This design was run with modified .lib files in place of the original ASAP7 PDK's. Gate delays, capacitances and power were changed (see the excerpt below), so these are not the results of the original ASAP7. The PDK's .lef, .gds and wire RC files are unchanged.

### config.mk
export PLATFORM = asap7
export DESIGN_NAME = frame_capture_writer
export DESIGN_NICKNAME = d
export VERILOG_FILES = /design/src/rtl/face_pkg.sv /design/src/rtl/pixel_xy_counter.sv /design/src/rtl/frame_capture_writer.sv
export SDC_FILE = /design/constraint.sdc
export NUM_CORES = 1
export LEC_CHECK = 0
export ABC_CLOCK_PERIOD_IN_PS = 570
export BUFFER_PORTS_ARGS = -buffer_cell BUFx2_ASAP7_75t_R
export CAP_MARGIN = 20
export CORE_MARGIN = 1.2
export CORE_UTILIZATION = 52
export CORNER = TC
export DETAILED_ROUTE_END_ITERATION = 7
export PLACE_DENSITY = 0.73
export REMOVE_ABC_BUFFERS = 1
export SKIP_LAST_GASP = 1
export SLEW_MARGIN = 20
export SYNTH_ARGS = -nofsm -noshare
export SYNTH_HDL_FRONTEND = slang
export SYNTH_SLANG_ARGS = --single-unit
export TC_NLDM_LIB_FILES = /design/modified/asap7sc7p5t_AO_RVT_TT_nldm_211120.lib /design/modified/asap7sc7p5t_INVBUF_RVT_TT_nldm_220122.lib /design/modified/asap7sc7p5t_OA_RVT_TT_nldm_211120.lib /design/modified/asap7sc7p5t_SIMPLE_RVT_TT_nldm_211120.lib /design/modified/asap7sc7p5t_SEQ_RVT_TT_nldm_220123.lib
### constraint.sdc
# times in ps, capacitances in fF
create_clock -name clk -period 570 [get_ports clk]
set_input_delay 85.5 -clock clk [delete_from_list [all_inputs] [get_ports clk]]
set_output_delay 85.5 -clock clk [all_outputs]
set_load 2 [all_outputs]
### src/rtl/face_pkg.sv
// face_pkg: frame geometry and capture state shared by the writer, BRAM and scaler.
package face_pkg;
  localparam int IMG_W = 640;
  localparam int IMG_H = 480;
  localparam int ADDR_W = 19;
  localparam int X_W = 10;
  localparam int Y_W = 9;
  localparam int FRAME_PIXELS = IMG_W * IMG_H;
  typedef enum logic [1:0] {IDLE, ARMED, CAPTURE, READY} cap_state_t;
endpackage

### src/rtl/pixel_xy_counter.sv
// pixel_xy_counter: raster position of the pixel being accepted this cycle.
// Outputs are combinational from the stored next position; clear forces them to pixel 0.
module pixel_xy_counter #(
  parameter int IMG_W = face_pkg::IMG_W,
  parameter int IMG_H = face_pkg::IMG_H,
  parameter int ADDR_W = face_pkg::ADDR_W,
  parameter int X_W = face_pkg::X_W,
  parameter int Y_W = face_pkg::Y_W
) (
  input  logic              clk,
  input  logic              rst,
  input  logic              clear,
  input  logic              advance,
  output logic [X_W-1:0]    x,
  output logic [Y_W-1:0]    y,
  output logic [ADDR_W-1:0] addr,
  output logic              last
);
  logic [X_W-1:0] cx;
  logic [Y_W-1:0] cy;
  logic [ADDR_W-1:0] ca;
  logic eol;
  assign x = clear ? '0 : cx;
  assign y = clear ? '0 : cy;
  assign addr = clear ? '0 : ca;
  assign eol = x == X_W'(IMG_W - 1);
  assign last = addr == ADDR_W'(IMG_W * IMG_H - 1);
  always_ff @(posedge clk or posedge rst)
    if (rst) begin
      cx <= '0;
      cy <= '0;
      ca <= '0;
    end else if (advance) begin
      cx <= eol ? '0 : x + 1'b1;
      cy <= last ? '0 : eol ? y + 1'b1 : y;
      ca <= last ? '0 : addr + 1'b1;
    end else if (clear) begin
      cx <= '0;
      cy <= '0;
      ca <= '0;
    end
endmodule

### src/rtl/frame_capture_writer.sv
// frame_capture_writer: captures one binarized frame per arm into the frame BRAM
// in raster order, then holds it until the scaler reports it consumed.
module frame_capture_writer #(
  parameter int IMG_W = face_pkg::IMG_W,
  parameter int IMG_H = face_pkg::IMG_H,
  parameter int ADDR_W = face_pkg::ADDR_W,
  parameter int X_W = face_pkg::X_W,
  parameter int Y_W = face_pkg::Y_W
) (
  input  logic              clk,
  input  logic              rst,
  input  logic              start,
  input  logic              pix_sof,
  input  logic              pix_valid,
  input  logic              pix_data,
  input  logic              scale_done,
  output logic              wr_en,
  output logic              wr_data,
  output logic [ADDR_W-1:0] wr_addr,
  output logic [X_W-1:0]    x,
  output logic [Y_W-1:0]    y,
  output logic              capturing,
  output logic              frame_ready,
  output logic              err_resync
);
  import face_pkg::*;
  cap_state_t state, next;
  logic [X_W-1:0] px;
  logic [Y_W-1:0] py;
  logic [ADDR_W-1:0] pa;
  logic last, arm_acc, cap_acc, resync, advance;
  assign arm_acc = state == ARMED && pix_valid && pix_sof;
  assign cap_acc = state == CAPTURE && pix_valid;
  assign resync = cap_acc && pix_sof;
  assign advance = arm_acc || cap_acc;
  pixel_xy_counter #(
    .IMG_W(IMG_W), .IMG_H(IMG_H), .ADDR_W(ADDR_W), .X_W(X_W), .Y_W(Y_W)
  ) u_xy (
    .clk(clk), .rst(rst), .clear(arm_acc || resync), .advance(advance),
    .x(px), .y(py), .addr(pa), .last(last)
  );
  always_comb
    next = state == IDLE    ? (start ? ARMED : IDLE) :
           state == ARMED   ? (arm_acc ? CAPTURE : ARMED) :
           state == CAPTURE ? (cap_acc && !pix_sof && last ? READY : CAPTURE) :
                              (scale_done ? (start ? ARMED : IDLE) : READY);
  always_ff @(posedge clk or posedge rst)
    if (rst) begin
      state <= IDLE;
      wr_en <= 1'b0;
      wr_data <= 1'b0;
      wr_addr <= '0;
      x <= '0;
      y <= '0;
      capturing <= 1'b0;
      frame_ready <= 1'b0;
      err_resync <= 1'b0;
    end else begin
      state <= next;
      wr_en <= advance;
      if (advance) begin
        wr_data <= pix_data;
        wr_addr <= pa;
        x <= px;
        y <= py;
      end
      capturing <= next == ARMED || next == CAPTURE;
      frame_ready <= state == READY && !scale_done;
      err_resync <= err_resync || resync;
    end
endmodule

### asap7_excerpts/config.mk
# Excerpt of asap7/config.mk
# The design's config.mk overrides what is set with ?=.
export DONT_USE_CELLS          = *x1p*_ASAP7* *xp*_ASAP7*
export DONT_USE_CELLS          += SDF* ICG*
export PLACE_DENSITY ?= 0.60
export MIN_ROUTING_LAYER       ?= M2
export MIN_CLK_ROUTING_LAYER   ?= M4
export MAX_ROUTING_LAYER       ?= M7
### asap7_excerpts/tech.lef
# Excerpt of asap7/lef/asap7_tech_1x_201209.lef
LAYER M1
  TYPE ROUTING ;
  DIRECTION VERTICAL ;
  PITCH 0.036 ;
  WIDTH 0.018 ;
END M1
LAYER M2
  TYPE ROUTING ;
  DIRECTION HORIZONTAL ;
  WIDTH 0.018 ;
  PITCH 0.045 0.036 ;
END M2
LAYER M3
  TYPE ROUTING ;
  DIRECTION VERTICAL ;
  PITCH 0.036 ;
  WIDTH 0.018 ;
END M3
LAYER M4
  TYPE ROUTING ;
  DIRECTION HORIZONTAL ;
  PITCH 0.048 ;
  WIDTH 0.024 ;
END M4
LAYER M5
  TYPE ROUTING ;
  DIRECTION VERTICAL ;
  PITCH 0.048 ;
  WIDTH 0.024 ;
END M5
LAYER M6
  TYPE ROUTING ;
  DIRECTION HORIZONTAL ;
  PITCH 0.064 ;
  WIDTH 0.032 ;
END M6
LAYER M7
  TYPE ROUTING ;
  DIRECTION VERTICAL ;
  PITCH 0.064 ;
  WIDTH 0.032 ;
  TYPE ROUTING ;
  DIRECTION VERTICAL ;
END M7
# Excerpt of asap7/lef/asap7sc7p5t_28_R_1x_220121a.lef
SITE asap7sc7p5t
  CLASS CORE ;
  SIZE 0.054 BY 0.270 ;
END asap7sc7p5t
### asap7_excerpts/setRC.tcl
# Excerpt of asap7/setRC.tcl
# Resistance in kohm and capacitance in fF, per um of wire. Final timing uses extracted values instead.
set_layer_rc -layer M2 -resistance 4.62311E-02 -capacitance 1.84542E-01
set_layer_rc -layer M3 -resistance 3.63251E-02 -capacitance 1.53955E-01
set_layer_rc -layer M4 -resistance 2.03083E-02 -capacitance 1.89434E-01
set_layer_rc -layer M5 -resistance 1.93005E-02 -capacitance 1.71593E-01
set_layer_rc -layer M6 -resistance 1.18619E-02 -capacitance 1.76146E-01
set_layer_rc -layer M7 -resistance 1.25311E-02 -capacitance 1.47030E-01
set_wire_rc -signal -resistance 3.23151E-02 -capacitance 1.73323E-01
set_wire_rc -clock -resistance 5.13971E-02 -capacitance 1.44549E-01
### asap7_excerpts/modified/cells.lib
/* modified .lib: these are not the original PDK's values */
/* Excerpt of the modified library that the flow read. It holds, for a selection of cell families,
   the type with the most total area after synthesis of run 1. Some cells of the worst setup path
   after synthesis of run 1 are included. Some of that path's arcs have their delay table, with only
   the index points near the path's slews and loads. Of an arc's conditions, only those that set its
   delay on the path are kept. The other tables are samples, cut to their first index points. Units
   and nominal conditions, the same in each file, are given once. Other cells, attributes and tables
   are omitted. */
/* /design/modified/asap7sc7p5t_AO_RVT_TT_nldm_211120.lib (modified) */
library (asap7sc7p5t_AO_RVT_TT_nldm_211120) {
  delay_model : table_lookup;
  capacitive_load_unit (1,ff);
  leakage_power_unit : "1pW";
  time_unit : "1ps";
  voltage_unit : "1V";
  nom_voltage : 0.7;
  lu_table_template (delay_template_7x7_x1) {
    variable_1 : input_net_transition;
    variable_2 : total_output_net_capacitance;
  }
  cell (AO21x1_ASAP7_75t_R) {
    area : 0.08748;
    leakage_power () {
      value : 207.479;
    }
    pin (Y) {
      direction : output;
      function : "(A1 * A2) + (B)";
      max_capacitance : 46.08;
      timing () {
        related_pin : "A1";
        timing_sense : positive_unate;
        timing_type : combinational;
        cell_rise (delay_template_7x7_x1) {
          index_1 ("5, 10, 20");
          index_2 ("0.72, 1.44, 2.88");
          values ( \
            "15.8188, 18.9236, 24.5654", \
            "16.8699, 19.9732, 25.6098", \
            "18.8007, 21.9073, 27.5553" \
          );
        }
      }
    }
    pin (A1) {
      direction : input;
      capacitance : 0.394778;
    }
    pin (A2) {
      direction : input;
      capacitance : 0.404714;
    }
    pin (B) {
      direction : input;
      capacitance : 0.405223;
    }
  }
}
/* /design/modified/asap7sc7p5t_INVBUF_RVT_TT_nldm_220122.lib (modified) */
library (asap7sc7p5t_INVBUF_RVT_TT_nldm_211120) {
  lu_table_template (delay_template_7x7_x1) {
    variable_1 : input_net_transition;
    variable_2 : total_output_net_capacitance;
  }
  power_lut_template (power_template_7x7_x1) {
    variable_1 : input_transition_time;
    variable_2 : total_output_net_capacitance;
  }
  cell (BUFx2_ASAP7_75t_R) {
    area : 0.0729;
    leakage_power () {
      value : 178.718;
    }
    pin (Y) {
      direction : output;
      function : "A";
      max_capacitance : 92.16;
      timing () {
        related_pin : "A";
        timing_sense : positive_unate;
        timing_type : combinational;
        cell_rise (delay_template_7x7_x1) {
          index_1 ("5, 10");
          index_2 ("1.44, 2.88, 5.76");
          values ( \
            "10.1121, 12.0919, 15.6595", \
            "11.1735, 13.1117, 16.7447" \
          );
        }
        cell_fall (delay_template_7x7_x1) {
          index_1 ("10, 20, 40");
          index_2 ("2.88, 5.76");
          values ( \
            "13.7026, 16.808", \
            "15.8233, 18.8891", \
            "19.7187, 22.8364" \
          );
        }
      }
      internal_power () {
        related_pin : "A";
        rise_power (power_template_7x7_x1) {
          index_1 ("5, 10, 20");
          index_2 ("1.44, 2.88");
          values ( \
            "0.149462, 0.156609", \
            "0.146327, 0.152881", \
            "0.139802, 0.143986" \
          );
        }
      }
    }
    pin (A) {
      direction : input;
      capacitance : 0.491537;
    }
  }
  cell (INVx1_ASAP7_75t_R) {
    area : 0.04374;
    leakage_power () {
      value : 93.6206;
    }
    pin (Y) {
      direction : output;
      function : "!A";
      max_capacitance : 46.08;
      timing () {
        related_pin : "A";
        timing_sense : negative_unate;
        timing_type : combinational;
        cell_fall (delay_template_7x7_x1) {
          index_1 ("5, 10, 20");
          index_2 ("2.88, 5.76");
          values ( \
            "12.0319, 20.6298", \
            "13.6499, 22.2173", \
            "16.9296, 25.4812" \
          );
        }
      }
    }
    pin (A) {
      direction : input;
      capacitance : 0.632327;
    }
  }
}
/* /design/modified/asap7sc7p5t_OA_RVT_TT_nldm_211120.lib (modified) */
library (asap7sc7p5t_OA_RVT_TT_nldm_211120) {
  lu_table_template (delay_template_7x7_x1) {
    variable_1 : input_net_transition;
    variable_2 : total_output_net_capacitance;
  }
  power_lut_template (power_template_7x7_x1) {
    variable_1 : input_transition_time;
    variable_2 : total_output_net_capacitance;
  }
  cell (OA21x2_ASAP7_75t_R) {
    area : 0.10206;
    pin (Y) {
      direction : output;
      function : "(A1 * B) + (A2 * B)";
      max_capacitance : 92.16;
      timing () {
        related_pin : "B";
        timing_sense : positive_unate;
        timing_type : combinational;
        when : "(A1 * !A2)";
        cell_rise (delay_template_7x7_x1) {
          index_1 ("5, 10");
          index_2 ("1.44, 2.88, 5.76");
          values ( \
            "13.5115, 15.7917, 19.7468", \
            "14.225, 16.5042, 20.4678" \
          );
        }
      }
    }
    pin (A1) {
      direction : input;
      capacitance : 0.382732;
    }
    pin (A2) {
      direction : input;
      capacitance : 0.403575;
    }
    pin (B) {
      direction : input;
      capacitance : 0.395131;
    }
  }
  cell (OAI22x1_ASAP7_75t_R) {
    area : 0.1458;
    leakage_power () {
      value : 397.633;
    }
    pin (Y) {
      direction : output;
      function : "(!A1 * !A2) + (!B1 * !B2)";
      max_capacitance : 46.08;
      internal_power () {
        related_pin : "B2";
        when : "(!A1 * A2 * !B1)";
        rise_power (power_template_7x7_x1) {
          index_1 ("5, 10, 20");
          index_2 ("0.72, 1.44, 2.88");
          values ( \
            "0.470942, 0.471971, 0.473881", \
            "0.463487, 0.463667, 0.468805", \
            "0.457207, 0.459689, 0.462886" \
          );
        }
      }
    }
    pin (A1) {
      direction : input;
      capacitance : 0.738486;
    }
    pin (A2) {
      direction : input;
      capacitance : 0.833658;
    }
    pin (B1) {
      direction : input;
      capacitance : 0.675336;
    }
    pin (B2) {
      direction : input;
      capacitance : 0.774035;
    }
  }
}
/* /design/modified/asap7sc7p5t_SIMPLE_RVT_TT_nldm_211120.lib (modified) */
library (asap7sc7p5t_SIMPLE_RVT_TT_nldm_211120) {
  lu_table_template (delay_template_7x7_x1) {
    variable_1 : input_net_transition;
    variable_2 : total_output_net_capacitance;
  }
  cell (AND3x1_ASAP7_75t_R) {
    area : 0.08748;
    leakage_power () {
      value : 241.824;
    }
    pin (Y) {
      direction : output;
      function : "(A * B * C)";
      max_capacitance : 46.08;
      timing () {
        related_pin : "A";
        timing_sense : positive_unate;
        timing_type : combinational;
        cell_rise (delay_template_7x7_x1) {
          index_1 ("5, 10");
          index_2 ("0.72, 1.44");
          values ( \
            "14.4561, 16.9525", \
            "15.3113, 17.8389" \
          );
        }
      }
    }
    pin (A) {
      direction : input;
      capacitance : 0.465906;
    }
    pin (B) {
      direction : input;
      capacitance : 0.436882;
    }
    pin (C) {
      direction : input;
      capacitance : 0.436309;
    }
  }
  cell (NAND2x1_ASAP7_75t_R) {
    area : 0.08748;
    leakage_power () {
      value : 250.898;
    }
    pin (Y) {
      direction : output;
      function : "(!A) + (!B)";
      max_capacitance : 46.08;
      timing () {
        related_pin : "A";
        timing_sense : negative_unate;
        timing_type : combinational;
        cell_rise (delay_template_7x7_x1) {
          index_1 ("5, 10, 20");
          index_2 ("0.72, 1.44, 2.88");
          values ( \
            "7.67905, 9.87256, 14.1509", \
            "8.94845, 11.214, 15.478", \
            "11.6555, 13.8783, 18.1952" \
          );
        }
      }
    }
    pin (A) {
      direction : input;
      capacitance : 0.881263;
    }
    pin (B) {
      direction : input;
      capacitance : 0.881395;
    }
  }
  cell (NOR2x1_ASAP7_75t_R) {
    area : 0.08748;
    leakage_power () {
      value : 164.126;
    }
    pin (Y) {
      direction : output;
      function : "(!A * !B)";
      max_capacitance : 46.08;
      timing () {
        related_pin : "A";
        timing_sense : negative_unate;
        timing_type : combinational;
        cell_rise (delay_template_7x7_x1) {
          index_1 ("5, 10, 20");
          index_2 ("0.72, 1.44, 2.88");
          values ( \
            "5.31779, 6.92535, 10.0923", \
            "6.17932, 7.79957, 10.9829", \
            "7.54718, 9.3501, 12.5506" \
          );
        }
      }
    }
    pin (A) {
      direction : input;
      capacitance : 0.901224;
    }
    pin (B) {
      direction : input;
      capacitance : 0.915462;
    }
  }
  cell (OR5x1_ASAP7_75t_R) {
    area : 0.11664;
    leakage_power () {
      value : 178.995;
    }
    pin (Y) {
      direction : output;
      function : "(A) + (B) + (C) + (D) + (E)";
      max_capacitance : 46.08;
      timing () {
        related_pin : "C";
        timing_sense : positive_unate;
        timing_type : combinational;
        cell_fall (delay_template_7x7_x1) {
          index_1 ("10, 20, 40");
          index_2 ("0.72, 1.44");
          values ( \
            "30.8922, 34.0581", \
            "32.3133, 35.4892", \
            "35.0157, 38.2084" \
          );
        }
      }
      timing () {
        related_pin : "D";
        timing_sense : positive_unate;
        timing_type : combinational;
        cell_fall (delay_template_7x7_x1) {
          index_1 ("5, 10, 20");
          index_2 ("0.72, 1.44");
          values ( \
            "31.2836, 34.448", \
            "32.0781, 35.2587", \
            "33.4928, 36.6608" \
          );
        }
      }
    }
    pin (A) {
      direction : input;
      capacitance : 0.516661;
    }
    pin (B) {
      direction : input;
      capacitance : 0.469667;
    }
    pin (C) {
      direction : input;
      capacitance : 0.468006;
    }
    pin (D) {
      direction : input;
      capacitance : 0.468636;
    }
    pin (E) {
      direction : input;
      capacitance : 0.505944;
    }
  }
  cell (TIEHIx1_ASAP7_75t_R) {
    area : 0.04374;
    leakage_power () {
      value : 1.89396;
    }
    pin (H) {
      direction : output;
      function : "1";
    }
  }
  cell (XNOR2x2_ASAP7_75t_R) {
    area : 0.16038;
    pin (Y) {
      direction : output;
      function : "(A * B) + (!A * !B)";
      max_capacitance : 92.16;
      timing () {
        related_pin : "B";
        timing_sense : negative_unate;
        timing_type : combinational;
        when : "!A";
        cell_rise (delay_template_7x7_x1) {
          index_1 ("10, 20, 40");
          index_2 ("1.44, 2.88, 5.76");
          values ( \
            "23.1952, 25.7539, 30.44", \
            "25.5233, 28.1014, 32.7886", \
            "29.3818, 31.9575, 36.6428" \
          );
        }
      }
    }
    pin (A) {
      direction : input;
      capacitance : 0.700312;
    }
    pin (B) {
      direction : input;
      capacitance : 0.677051;
    }
  }
  cell (XOR2x2_ASAP7_75t_R) {
    area : 0.16038;
    leakage_power () {
      value : 361.335;
    }
    pin (Y) {
      direction : output;
      function : "(A * !B) + (!A * B)";
      max_capacitance : 92.16;
    }
    pin (A) {
      direction : input;
      capacitance : 0.663003;
    }
    pin (B) {
      direction : input;
      capacitance : 0.699862;
    }
  }
}
/* /design/modified/asap7sc7p5t_SEQ_RVT_TT_nldm_220123.lib (modified) */
library (asap7sc7p5t_SEQ_RVT_TT_nldm_220123) {
  lu_table_template (delay_template_7x7) {
    variable_1 : input_net_transition;
    variable_2 : total_output_net_capacitance;
  }
  power_lut_template (passive_power_template_7x1) {
    variable_1 : input_transition_time;
  }
  cell (DFFASRHQNx1_ASAP7_75t_R) {
    area : 0.37908;
    leakage_power () {
      value : 383.778;
    }
    pin (QN) {
      direction : output;
      function : "IQN";
      max_capacitance : 46.08;
      timing () {
        related_pin : "CLK";
        timing_sense : non_unate;
        timing_type : rising_edge;
        cell_rise (delay_template_7x7) {
          index_1 ("5, 10, 20");
          index_2 ("0.72, 1.44, 2.88");
          values ( \
            "39.4902, 43.4839, 50.0512", \
            "40.8182, 44.8106, 51.3824", \
            "43.4019, 47.4076, 53.9723" \
          );
        }
      }
    }
    pin (CLK) {
      direction : input;
      capacitance : 0.333287;
      internal_power () {
        when : "(!D * !RESETN * !SETN * !QN)";
        rise_power (passive_power_template_7x1) {
          index_1 ("5, 10");
          values ( \
            "0.331097, 0.327494" \
          );
        }
      }
    }
    pin (D) {
      direction : input;
      capacitance : 0.404409;
    }
    pin (RESETN) {
      direction : input;
      capacitance : 0.532649;
    }
    pin (SETN) {
      direction : input;
      capacitance : 0.777204;
    }
    ff (IQN,IQNN) {
      clear : "!SETN";
      clocked_on : "CLK";
      next_state : "!D";
      preset : "!RESETN";
    }
  }
}
(results with the modified .lib)
# == Yosys cells after proc, flatten, opt, wreduce, memory -nomap -nowiden ==
# Index checks and enable logic that the tools add are counted.
# W data, S select, Z words.
# op_classes
shift,0
multipliers,0
magnitude_cmp,0
reduce_logical,14
div_mod_pow,0
n_mux,17
n_bitwise,0
eq_ne,7
n_addsub,3
# op_table
op,n
$mux W19,3
$mux W9,4
$mux W10,3
$add A19 B1 Y19 const B,1
$eq A19 B19 Y1 const B,1
$add A10 B1 Y10 const B,1
$eq A10 B10 Y1 const B,1
$mux W2,5
$add A9 B1 Y9 const B,1
$logic_and A1 B1 Y1,7
$eq A2 B2 Y1 const B,3
$eq A2 B1 Y1 const B,2
$logic_or A1 B1 Y1,4
$logic_not A1 Y1,2
$logic_not A2 Y1,1
$mux W1,2
# word_totals
wordCells,53
mem_bits_ro,0
regBits,83
out_inout_bits,43
latchBits,0
n_memories,0
ramBits,0

# == Depth between registers and ports, before layout ==
# Gate-level depths: netlist of run 1.
# logic_depth
word_depth,13
depth_mapped,8

# == Hierarchy ==
# A second synthesis of run 1 with hierarchy kept.
# unflattened
cells_unflattened,632
hier_area_um2,96.811
# by_module_without_submodules
module,instances,seq_area_each_um2,cells_each,area_per_inst_um2
frame_capture_writer,1,17.059,402,63.656
pixel_xy_counter,1,14.405,230,33.155

# == Least setup slack after synthesis of run 1 ==
# OpenSTA, ideal clock, no wires.
# synth_path
kind,in2reg
startpoint,input port pix_valid
endpoint,register u_xy.cx[9]
slack_ps,338.6
path_buffers,2
arrival_ps,217.6
cell_stages,7
setup_ps,13.8
path_cell_list,INVx1 -> OR5x1 -> BUFx2 -> OR5x1 -> XNOR2x2 -> OA21x2 -> BUFx2
# synth_via
elab_chain_cells,7
elab_cells_between_ends,11
# synth_rtl
element,line_no,source
start: declaration,frame_capture_writer.sv:14,"input logic pix_valid,"
$logic_and A1 B1 Y1 (on tied branches),"frame_capture_writer.sv:32, frame_capture_writer.sv:33",
$logic_and A1 B1 Y1 (on tied branches),"frame_capture_writer.sv:32, frame_capture_writer.sv:34",
$logic_or A1 B1 Y1,frame_capture_writer.sv:39,".clk(clk), .rst(rst), .clear(arm_acc || resync), .advance(advance),"
$mux W10,--,
$add A10 B1 Y10 / $eq A10 B10 Y1 (equally long branches),"pixel_xy_counter.sv:34, pixel_xy_counter.sv:26",
$mux W10,pixel_xy_counter.sv:34,cx <= eol ? '0 : x + 1'b1;
$mux W10 *,pixel_xy_counter.sv:33,end else if (advance) begin
end signal: assignment,pixel_xy_counter.sv:34,
end: declaration,pixel_xy_counter.sv:19,logic [X_W-1:0] cx;
# Every way passes the cells marked *; elsewhere a longest branch is shown, timed or not.
# A chain may end at the register's enable or synchronous reset.

# == Worst setup path in the final report of run 1 ==
# layout_path
startpoint,register state[1]
endpoint,register u_xy.cy[0]
# layout_via
elab_chain_cells,9
elab_cells_between_ends,17
# layout_rtl
element,line_no,source
start: declaration,frame_capture_writer.sv:27,"cap_state_t state, next;"
start signal: assignment,frame_capture_writer.sv:59,state <= next;
$eq A2 B1 Y1 / $eq A2 B2 Y1 (equally long branches),"frame_capture_writer.sv:32, frame_capture_writer.sv:33",
$logic_and A1 B1 Y1 (on tied branches),"frame_capture_writer.sv:32, frame_capture_writer.sv:33",
$logic_and A1 B1 Y1 (on tied branches),"frame_capture_writer.sv:32, frame_capture_writer.sv:34",
$logic_or A1 B1 Y1,frame_capture_writer.sv:39,
$mux W9 / $mux W10 (equally long branches),--,
$add A9 B1 Y9 / $eq A10 B10 Y1 (equally long branches),"pixel_xy_counter.sv:35, pixel_xy_counter.sv:26",
$mux W9 (2 in series),pixel_xy_counter.sv:35,cy <= last ? '0 : eol ? y + 1'b1 : y;
$mux W9 *,pixel_xy_counter.sv:33,
end signal: assignment,pixel_xy_counter.sv:35,
end: declaration,pixel_xy_counter.sv:20,logic [Y_W-1:0] cy;
# Marks and branches as above.

# == Use of the excerpt's cells after synthesis of run 1 ==
# synth_cells_by_type
cell,n,total_area_um2
DFFASRHQNx1,83,31.464
OAI22x1,30,4.374
BUFx2,43,3.135
INVx1,63,2.756
AO21x1,23,2.012
OR5x1,17,1.983
OA21x2,16,1.633
NOR2x1,16,1.400
XOR2x2,8,1.283
AND3x1,13,1.137
XNOR2x2,6,0.962
NAND2x1,5,0.437
TIEHIx1,1,0.044
types not in the excerpt (19),89,9.812
all cells,413,62.432

# == Cell delays on the worst setup path before layout of run 1 ==
# OpenSTA, ideal clock, no wires.
# synth_path_start
kind,in2reg
input_arrival_ps,85.5
# synth_arcs
cell,pins,edge_in_out,input_slew_ps,fanout,output_load_fF,arc_delay_ps
INVx1,A->Y,rise->fall,0.0,6,3.05,10.9
OR5x1,C->Y,fall->fall,20.1,1,0.49,31.3
BUFx2,A->Y,fall->fall,10.1,8,4.61,15.6
OR5x1,D->Y,fall->fall,11.8,1,0.60,31.8
XNOR2x2,B->Y,fall->rise,10.7,1,0.40,21.5
OA21x2,B->Y,rise->rise,6.4,1,0.49,12.2
BUFx2,A->Y,rise->rise,5.1,1,0.40,8.7
# synth_path_end
arrival_ps,217.6
required_time_ps,556.2
slack_ps,338.6

(results with the modified .lib)
==> impl_metrics.csv, run 1 <==
group,metric,value,unit
critical_path,crit_type,"flop to flop",
clocking,clock_latency,35,ps
clocking,cts_root_buf,"BUFx4",
route,drtPass1Iterations,4,
die,dieArea,178,sq um
final_layout,n_fill_cell,653,
sta,period_share,0.534,
sta,worst_pin_slew,193,ps
die,die_y,13.4,um
global_routing,grtUsagem3,0.169,
clocking,clock_path_buffers,2,
power,seqPwrFrac,0.510,
critical_path,slowest_delay,79,ps
hold_path,min_to,"y[2]$_DFFE_PP0P_",
global_routing,track_usage,0.0813,
clocking,postCtsHoldBufs,0,
logic_synthesis,async_reset_ff_frac,1.00,
power,switchingPower,118,uW
clocking,cts_setup_buffers,0,
sta,setup_violations,0,
logic_synthesis,synth-main-ff-cell,"DFFASRHQNx1",
sta,rsz0062_at_grt,"false",
sta,setup_tns,0,ps
clocking,clkSlewWorstSetupHoldPaths,13,ps
job,cap_violations,0,
power,p_int,230,uW
route,routedWlPerCell,1.95,um
global_routing,grt_util_m2,0.180,
sta,slew_violations,0,
sta,worst_clock_skew,2.36,ps
route,routed_wl,1.16,mm
critical_path,r2r_start,"state[1]$_DFF_PP0_",
critical_path,ff2ff_setup_slack,266,ps
route,drtIter0Drc,89,
critical_path,arrival,325,ps
logic_synthesis,seq_area_frac_synth,0.504,
power,cellLeakagePower,82.8,nW
sta,finalHoldViolCount,0,
logic_synthesis,synth_top_area_cell,"DFFASRHQNx1",
critical_path,crit_path_cell_trace,"INVx1, OR4x2, AND2x2, INVx2, AND5x1, AO21x1",
power,ir_worst_vdd,2.15,mV
sta,hold_slack,38.9,ps
global_routing,overflow,0,
outcome,outcome,"finished, final reports clean",
critical_path,critPathSlowestCell,"INVx2",
logic_synthesis,ys_warn_count,1,
critical_path,worstPathRequired,590,ps
sta,relSlewSlack,0.398,
clocking,ctsResizeCount,0,
hold_path,hold_depth,1,
final_layout,layout-drive-gt1-share,0.239,
final_layout,antenna_cells,0,
clocking,cts_tree,"built",
route,vias,4225,
logic_synthesis,ys_seq_elements,83,
route,viasPerCell,7.11,
route,drc,0,
logic_synthesis,avgSynthCellArea,0.151,sq um
hold_path,min_from,"y[2]$_DFFE_PP0P_",
placement,numPortBuffers,49,
power,power_density,4980,nW/um^2
critical_path,end_kind,"flop",
critical_path,worstRegToRegCells,6,
logic_synthesis,synth.distinct_cells,32,
die,rows,40,
placement,dp_hpwl,790,um
critical_path,worstPathMaxFanout,43,
global_routing,grt.busiest_layer,"M2",
global_routing,grt_pass1_wl,1.90,mm
logic_synthesis,netlist_area,62.4,sq um
final_layout,fin_nets,518,
global_routing,m4_usage,0.0202,
critical_path,reg2reg_to,"u_xy.cy[0]$_DFF_PP0_",
final_layout,most-common-layout-cells,"83 x DFFASRHQNx1, 83 x TIEHIx1, 63 x INVx1, 50 x BUFx2, 30 x OAI22x1",
logic_synthesis,ys_top_cells_by_area,"DFFASRHQNx1 50%, OAI22x1 7.0%, BUFx2 5.0%",
die,die_w,13.4,um
logic_synthesis,synthCells,413,
global_routing,grt_pass1_vias,3879,
hold_path,hold_path_class,"flop to flop",
die,start_util,0.530,
critical_path,cp-start-kind,"flop",
placement,gp_congestion,0.599,
clocking,cts.sinks,83,
die,core_area,118,sq um
route,detail-route-antenna-nets,0,
die,io-pin-count,50,
power,switching_share,0.339,
power,clkPwrFrac,0.221,
sta,max_freq,3290,MHz
logic_synthesis,yosys.area.top_type_share,0.504,
power,combPwrFrac,0.269,
global_routing,grt_max_degree,84,
final_layout,synthToLayoutAreaGrowth,12.1,%
sta,period_minus_slack,304,ps
clocking,htreeDepth,3,
clocking,cts_buffers,9,
==> final cells by class <==
class                   instances  area (sq um)  area share
tie cells                      83          3.63      0.0519
well taps                      80          2.33      0.0333
multi-input cells             220          24.7       0.353
flip-flops and latches         83          31.5       0.449
clock inverters                 2         0.102     0.00146
inverters                      64          2.84      0.0406
repair buffers                 50          3.66      0.0523
clock buffers                  12          1.22      0.0175
==> metrics by stage <==
stage / total power, mW / worst slack [ps] / cells / area [sq um] / util
after global placement: 0.272 / 250 / 580 / 68.7 / 0.583
after CTS: 0.349 / 271 / 594 / 70.0 / 0.594
after global routing: 0.362 / 256 / 594 / 70.0 / 0.594
after detailed placement: 0.274 / 244 / 580 / 68.7 / 0.583
after floorplan: 0.250 / 285 / 450 / 62.7 / -
final: 0.348 / 266 / 594 / 70.0 / 0.594
==> worst max path at each step <==
stage	startpoint	to	slack (ps)	depth (start not counted)
floorplan	pix_valid	u_xy.cy[0]$_DFF_PP0_	285	6
global placement	pix_valid	u_xy.cy[0]$_DFF_PP0_	250	7
detailed placement	pix_valid	u_xy.cy[0]$_DFF_PP0_	244	7
CTS	state[1]$_DFF_PP0_	u_xy.cy[0]$_DFF_PP0_	271	6
global route	state[1]$_DFF_PP0_	u_xy.cy[0]$_DFF_PP0_	256	6
finish	state[1]$_DFF_PP0_	u_xy.cy[0]$_DFF_PP0_	266	6
==> synth_stat cells, types with 3 or more instances <==
master	n
OR4x1	9
BUFx2	43
AO21x1	23
AOI211x1	6
OR3x1	21
OAI22x1	30
AND2x2	9
OR2x2	8
AND3x1	13
INVx1	63
XNOR2x2	6
OAI21x1	10
NAND2x1	5
NOR3x1	3
NOR2x1	16
DFFASRHQNx1	83
AND4x1	3
OA211x2	7
XOR2x2	8
OR5x1	17
OA21x2	16
==> per-layer routing <==
metal / routed length [um] / up-vias
M6: 0 / 0
M1: - / 1510
M2: 418 / 2408
M4: 100 / 41
M3: 603 / 266
M5: 38 / 0
M7: 0 / -
==> power by group through the flow <==
stage	logic (mW)	registers (mW)	clock network (mW)
2_1_floorplan	0.0717	0.178	0
3_3_place_gp	0.0925	0.180	0
3_5_place_dp	0.0934	0.180	0
4_1_cts	0.0935	0.178	0.0779
5_1_grt	0.0994	0.179	0.0836
6_report	0.0937	0.178	0.0769
==> sequential cells by signal, indices dropped and copies added, names as in the netlist <==
signal / flops
wr_addr: 19
wr_data: 1
err_resync: 1
y: 9
capturing: 1
frame_ready: 1
wr_en: 1
state: 2
u_xy.cx: 10
u_xy.cy: 9
u_xy.ca: 19
x: 10
==> worst max-delay path, delay by kind of cell (launching register included) <==
family / cells / cell delay, ps
flops: 1 / 68
simple gates: 3 / 104
compound gates: 1 / 15
buf+inv: 2 / 100
==> logic make-up (layout without fill, tap and decap cells) <==
group | after synthesis | after routing | share of synthesized area
buffers and inverters | 109 | 128 | 0.0990
AND/OR/NAND/NOR | 107 | 107 | 0.166
AO/OA/AOI/OAI | 99 | 99 | 0.195
flip-flops | 83 | 83 | 0.504
XOR/XNOR | 14 | 14 | 0.0360
other | 1 | 83 | 0.000701
Power figures use the tool's default switching activity.
==> inputs of run 2 (changes only) <==
- ABC_CLOCK_PERIOD_IN_PS: 570 -> 260
- PLACE_DENSITY: 0.73 -> 0.76
- clock period: 570 -> 260 ps (I/O delays scaled with it)
(results with the modified .lib)
==> impl_metrics.csv, run 2 (synthesized netlist as in run 1, its figures left out) <==
group,metric,value,unit
die,die_w,13.4,um
critical_path,worstRegToRegCells,5,
final_layout,n_fill_cell,622,
power,power_density,10800,nW/um^2
job,cap_violations,0,
route,drtIter0Drc,169,
die,rows,40,
die,start_util,0.530,
route,m4_wirelength,96,um
final_layout,multi_input_area,24.7,sq um
hold_path,hold_path_class,"primary input to async pin",
sta,relSlewSlack,0.416,
critical_path,worstPathMaxFanout,13,
clocking,cts_root_buf,"BUFx4",
power,fin_total_pwr,761,uW
clocking,cts.sinks,83,
placement,place_area,69.7,sq um
global_routing,grt_pass1_wl,1.88,mm
sta,finalHoldViolCount,0,
global_routing,grt_max_degree,84,
critical_path,r2r_start,"state[0]$_DFF_PP0_",
route,top_layer,"M5",
sta,setup_tns,0,ps
route,routedWlPerCell,1.91,um
clocking,cts_setup_buffers,0,
die,io-pin-count,50,
clocking,postCtsHoldBufs,0,
critical_path,end_kind,"flop",
sta,finalWorstSetupSlack,28.9,ps
sta,period_share,0.889,
sta,slew_violations,0,
final_layout,most-common-layout-cells,"83 x DFFASRHQNx1, 83 x TIEHIx1, 64 x INVx1, 50 x BUFx2, 30 x OAI22x1",
route,routed_wl,1.15,mm
final_layout,final_area,70.8,sq um
placement,place_inst,591,
critical_path,reg2reg_to,"u_xy.cy[5]$_DFF_PP0_",
sta,rsz0062_at_grt,"false",
clocking,ctsResizeCount,0,
route,drtPass1Iterations,4,
final_layout,regArea,31.5,sq um
die,core_area,118,sq um
final_layout,layout-drive-gt1-share,0.250,
route,viasPerCell,6.92,
sta,worst_pin_slew,187,ps
sta,worst_clock_skew,2.66,ps
clocking,clock_latency,35,ps
route,vias,4175,
clocking,cts_tree,"built",
route,m2_length,424,um
outcome,outcome,"finished, final reports clean",
clocking,clock_path_buffers,2,
clocking,cts_buffers,9,
power,ir_worst_vdd,4.12,mV
placement,numPortBuffers,49,
clocking,clkSlewWorstSetupHoldPaths,12,ps
route,detail-route-antenna-nets,0,
critical_path,arrival,260,ps
critical_path,ff2ff_setup_slack,29,ps
critical_path,worstPathRequired,289,ps
placement,gp_congestion,0.563,
final_layout,fin_nets,529,
sta,hold_slack,19.6,ps
global_routing,grt_pass1_vias,3840,
sta,period_minus_slack,231,ps
final_layout,antenna_cells,0,
die,die_y,13.4,um
route,drc,0,
global_routing,overflow,0,
final_layout,fin_util,0.601,
sta,setup_violations,0,
critical_path,crit_type,"flop to flop",
critical_path,cp-start-kind,"flop",
die,dieArea,178,sq um
clocking,htreeDepth,3,
global_routing,track_usage,0.0799,
placement,dp_slack,34.2,ps
final_layout,reg_top3,"u_xy.ca x19, wr_addr x19",
final_layout,fin_cells,603,
route,routed-wl-m3,598,um
critical_path,crit_start,"state[0]$_DFF_PP0_",
sta,max_freq,4330,MHz
power,cellLeakagePower,84.8,nW
final_layout,synthToLayoutAreaGrowth,13.3,%
placement,dp_hpwl,820,um
-- run 2: cell types whose count changed in the layout (fill, tap and decap cells not counted), sizes merged --
cell and delta:
BUF +9
-- run 2: how the worst max path moves through the flow --
stage	endpoint	slack [ps]	depth (start not counted)
floorplan	u_xy.cy[0]$_DFF_PP0_	-4	6
global placement	u_xy.cy[2]$_DFF_PP0_	38	5
detailed placement	u_xy.cy[2]$_DFF_PP0_	34	5
CTS	u_xy.cy[5]$_DFF_PP0_	33	5
global route	u_xy.cy[5]$_DFF_PP0_	25	5
finish	u_xy.cy[5]$_DFF_PP0_	29	5
-- run 2: final cells by class --
type	instances	area share
Sequential cell	83	0.445
Multi-Input combinational cell	220	0.350
Timing Repair Buffer	61	0.0661
Tie cell	83	0.0513
Inverter	64	0.0400
Tap cell	80	0.0330
Clock buffer	10	0.0140
Clock inverter	2	0.00124
-- run 2: routing by layer --
metal,GRT usage,vias up
M7,0,-
M5,0.0217,0
M3,0.162,263
M2,0.186,2336
M4,0.0217,46
M1,-,1530
M6,0,0
-- run 2: where the power goes --
part / internal (mW) / total [mW] / switching [mW]
sequential: 0.355 / 0.383 / 0.0270
clock: 0.0590 / 0.150 / 0.0915
combinational: 0.0905 / 0.228 / 0.137
total: 0.505 / 0.761 / 0.256
-- run 2: worst max-delay path, cell delays in order, from the launching register on --
cell	delay, ps
DFFASRHQNx1	57
INVx1	28
OR5x1	59
OR4x1	40
OR2x2	18
OA211x2	21
==> inputs of run 3 (changes only) <==
- ABC_CLOCK_PERIOD_IN_PS: 260 -> 270
- PLACE_DENSITY: 0.76 -> 0.73
- clock period: 260 -> 270 ps (I/O delays scaled with it)
(results with the modified .lib)
==> impl_metrics.csv, run 3 (synthesized netlist as in run 1, its figures left out) <==
group,metric,value,unit
outcome,outcome,"finished, final reports clean",
clocking,cts_buffers,9,
route,m2_length,424,um
final_layout,fin_util,0.602,
global_routing,grt_pass1_wl,1.90,mm
critical_path,ff2ff_setup_slack,39,ps
sta,max_freq,4340,MHz
placement,place_inst,590,
job,cap_violations,0,
clocking,htreeDepth,3,
route,drtIter0Drc,97,
final_layout,final_area,71.0,sq um
global_routing,overflow,0,
critical_path,r2r_start,"state[0]$_DFF_PP0_",
sta,relSlewSlack,0.624,
placement,gp_congestion,0.611,
final_layout,layout-drive-gt1-share,0.255,
sta,rsz0062_at_grt,"false",
final_layout,antenna_cells,0,
die,die_w,13.4,um
sta,hold_slack,21.9,ps
critical_path,worstPathRequired,301,ps
critical_path,cp-start-kind,"flop",
sta,setup_tns,0,ps
route,routed_wl,1.17,mm
final_layout,fin_cells,606,
sta,period_share,0.854,
sta,setup_violations,0,
clocking,clock_path_buffers,2,
critical_path,arrival,261,ps
clocking,clkSlewWorstSetupHoldPaths,13,ps
clocking,clock_latency,35,ps
clocking,cts.sinks,83,
route,top_layer,"M5",
sta,finalHoldViolCount,0,
critical_path,reg2reg_to,"u_xy.cy[5]$_DFF_PP0_",
global_routing,track_usage,0.0812,
die,start_util,0.530,
global_routing,grt_max_degree,84,
sta,worst_clock_skew,2.82,ps
critical_path,crit_path_end,"u_xy.cy[5]$_DFF_PP0_",
die,die_y,13.4,um
clocking,ctsResizeCount,0,
critical_path,worstRegToRegCells,5,
critical_path,worstPathMaxFanout,13,
clocking,cts_root_buf,"BUFx4",
critical_path,end_kind,"flop",
power,ir_worst_vdd,5.95,mV
die,dieArea,178,sq um
die,io-pin-count,50,
route,drtPass1Iterations,4,
sta,slew_violations,0,
sta,period_minus_slack,231,ps
route,detail-route-antenna-nets,0,
final_layout,reg_top3,"u_xy.ca x19, wr_addr x19",
hold_path,hold_depth,3,
die,core_area,118,sq um
placement,numPortBuffers,49,
route,vias,4238,
final_layout,n_fill_cell,624,
power,cellLeakagePower,85.1,nW
global_routing,grt_pass1_vias,3839,
final_layout,most-common-layout-cells,"83 x DFFASRHQNx1, 83 x TIEHIx1, 64 x INVx1, 50 x BUFx2, 30 x OAI22x1",
route,drc,0,
route,routedWlPerCell,1.93,um
power,power_density,10600,nW/um^2
placement,place_area,69.6,sq um
clocking,cts_tree,"built",
route,routed-wl-m3,596,um
clocking,postCtsHoldBufs,0,
sta,worst_pin_slew,120,ps
hold_path,hold_path_class,"primary input to flop",
die,rows,40,
placement,dp_hpwl,825,um
final_layout,regArea,31.5,sq um
critical_path,crit_start,"state[0]$_DFF_PP0_",
final_layout,fin_nets,528,
clocking,cts_setup_buffers,0,
final_layout,multi_input_area,24.7,sq um
route,m4_wirelength,103,um
final_layout,synthToLayoutAreaGrowth,13.7,%
critical_path,crit_type,"flop to flop",
route,viasPerCell,6.99,
run 3: report_power, final:
part           leakage, nW  total [mW]  switching [mW]  internal, mW
sequential            16.1       0.368          0.0260         0.342
clock                 2.10       0.163          0.0966        0.0663
combinational         66.9       0.220           0.134        0.0866
total                 85.1       0.751           0.256         0.495
run 3: through the flow:
stage	power [mW]	setup WS, ps
2_1_floorplan	0.527	6.07
3_3_place_gp	0.589	48.9
3_5_place_dp	0.593	44.1
4_1_cts	0.754	42.0
5_1_grt	0.779	32.1
6_report	0.751	39.4
run 3: critical path, cell delays in order, from the launching register on:
cell and delay [ps]:
DFFASRHQNx1 57, INVx1 28, OR5x1 59, OR4x1 41, OR2x2 18, OA211x2 20
run 3: worst min-delay path by stage:
stage | start | endpoint | slack, ps
after global routing | scale_done | frame_ready$_DFF_PP0_ | 21
after detailed placement | x[5]$_DFFE_PP0P_ | x[5]$_DFFE_PP0P_ | 39
after CTS | scale_done | frame_ready$_DFF_PP0_ | 21
after global placement | wr_addr[18]$_DFFE_PP0P_ | wr_addr[18]$_DFFE_PP0P_ | 39
after floorplan | wr_addr[10]$_DFFE_PP0P_ | wr_addr[10]$_DFFE_PP0P_ | 38
final | scale_done | frame_ready$_DFF_PP0_ | 22
run 3: layout make-up:
type                            instances  share of cell area
Tap cell                               80              0.0329
Sequential cell                        83               0.443
Inverter                               64              0.0399
Tie cell                               83              0.0512
Multi-Input combinational cell        220               0.349
Timing Repair Buffer                   60              0.0647
Clock buffer                           11              0.0156
Clock inverter                          5             0.00390
run 3: metal layers:
metal	vias up	GRT usage
M1	1532	-
M2	2379	0.185
M3	277	0.164
M4	50	0.0182
M5	0	0.0299
M6	0	0
M7	-	0
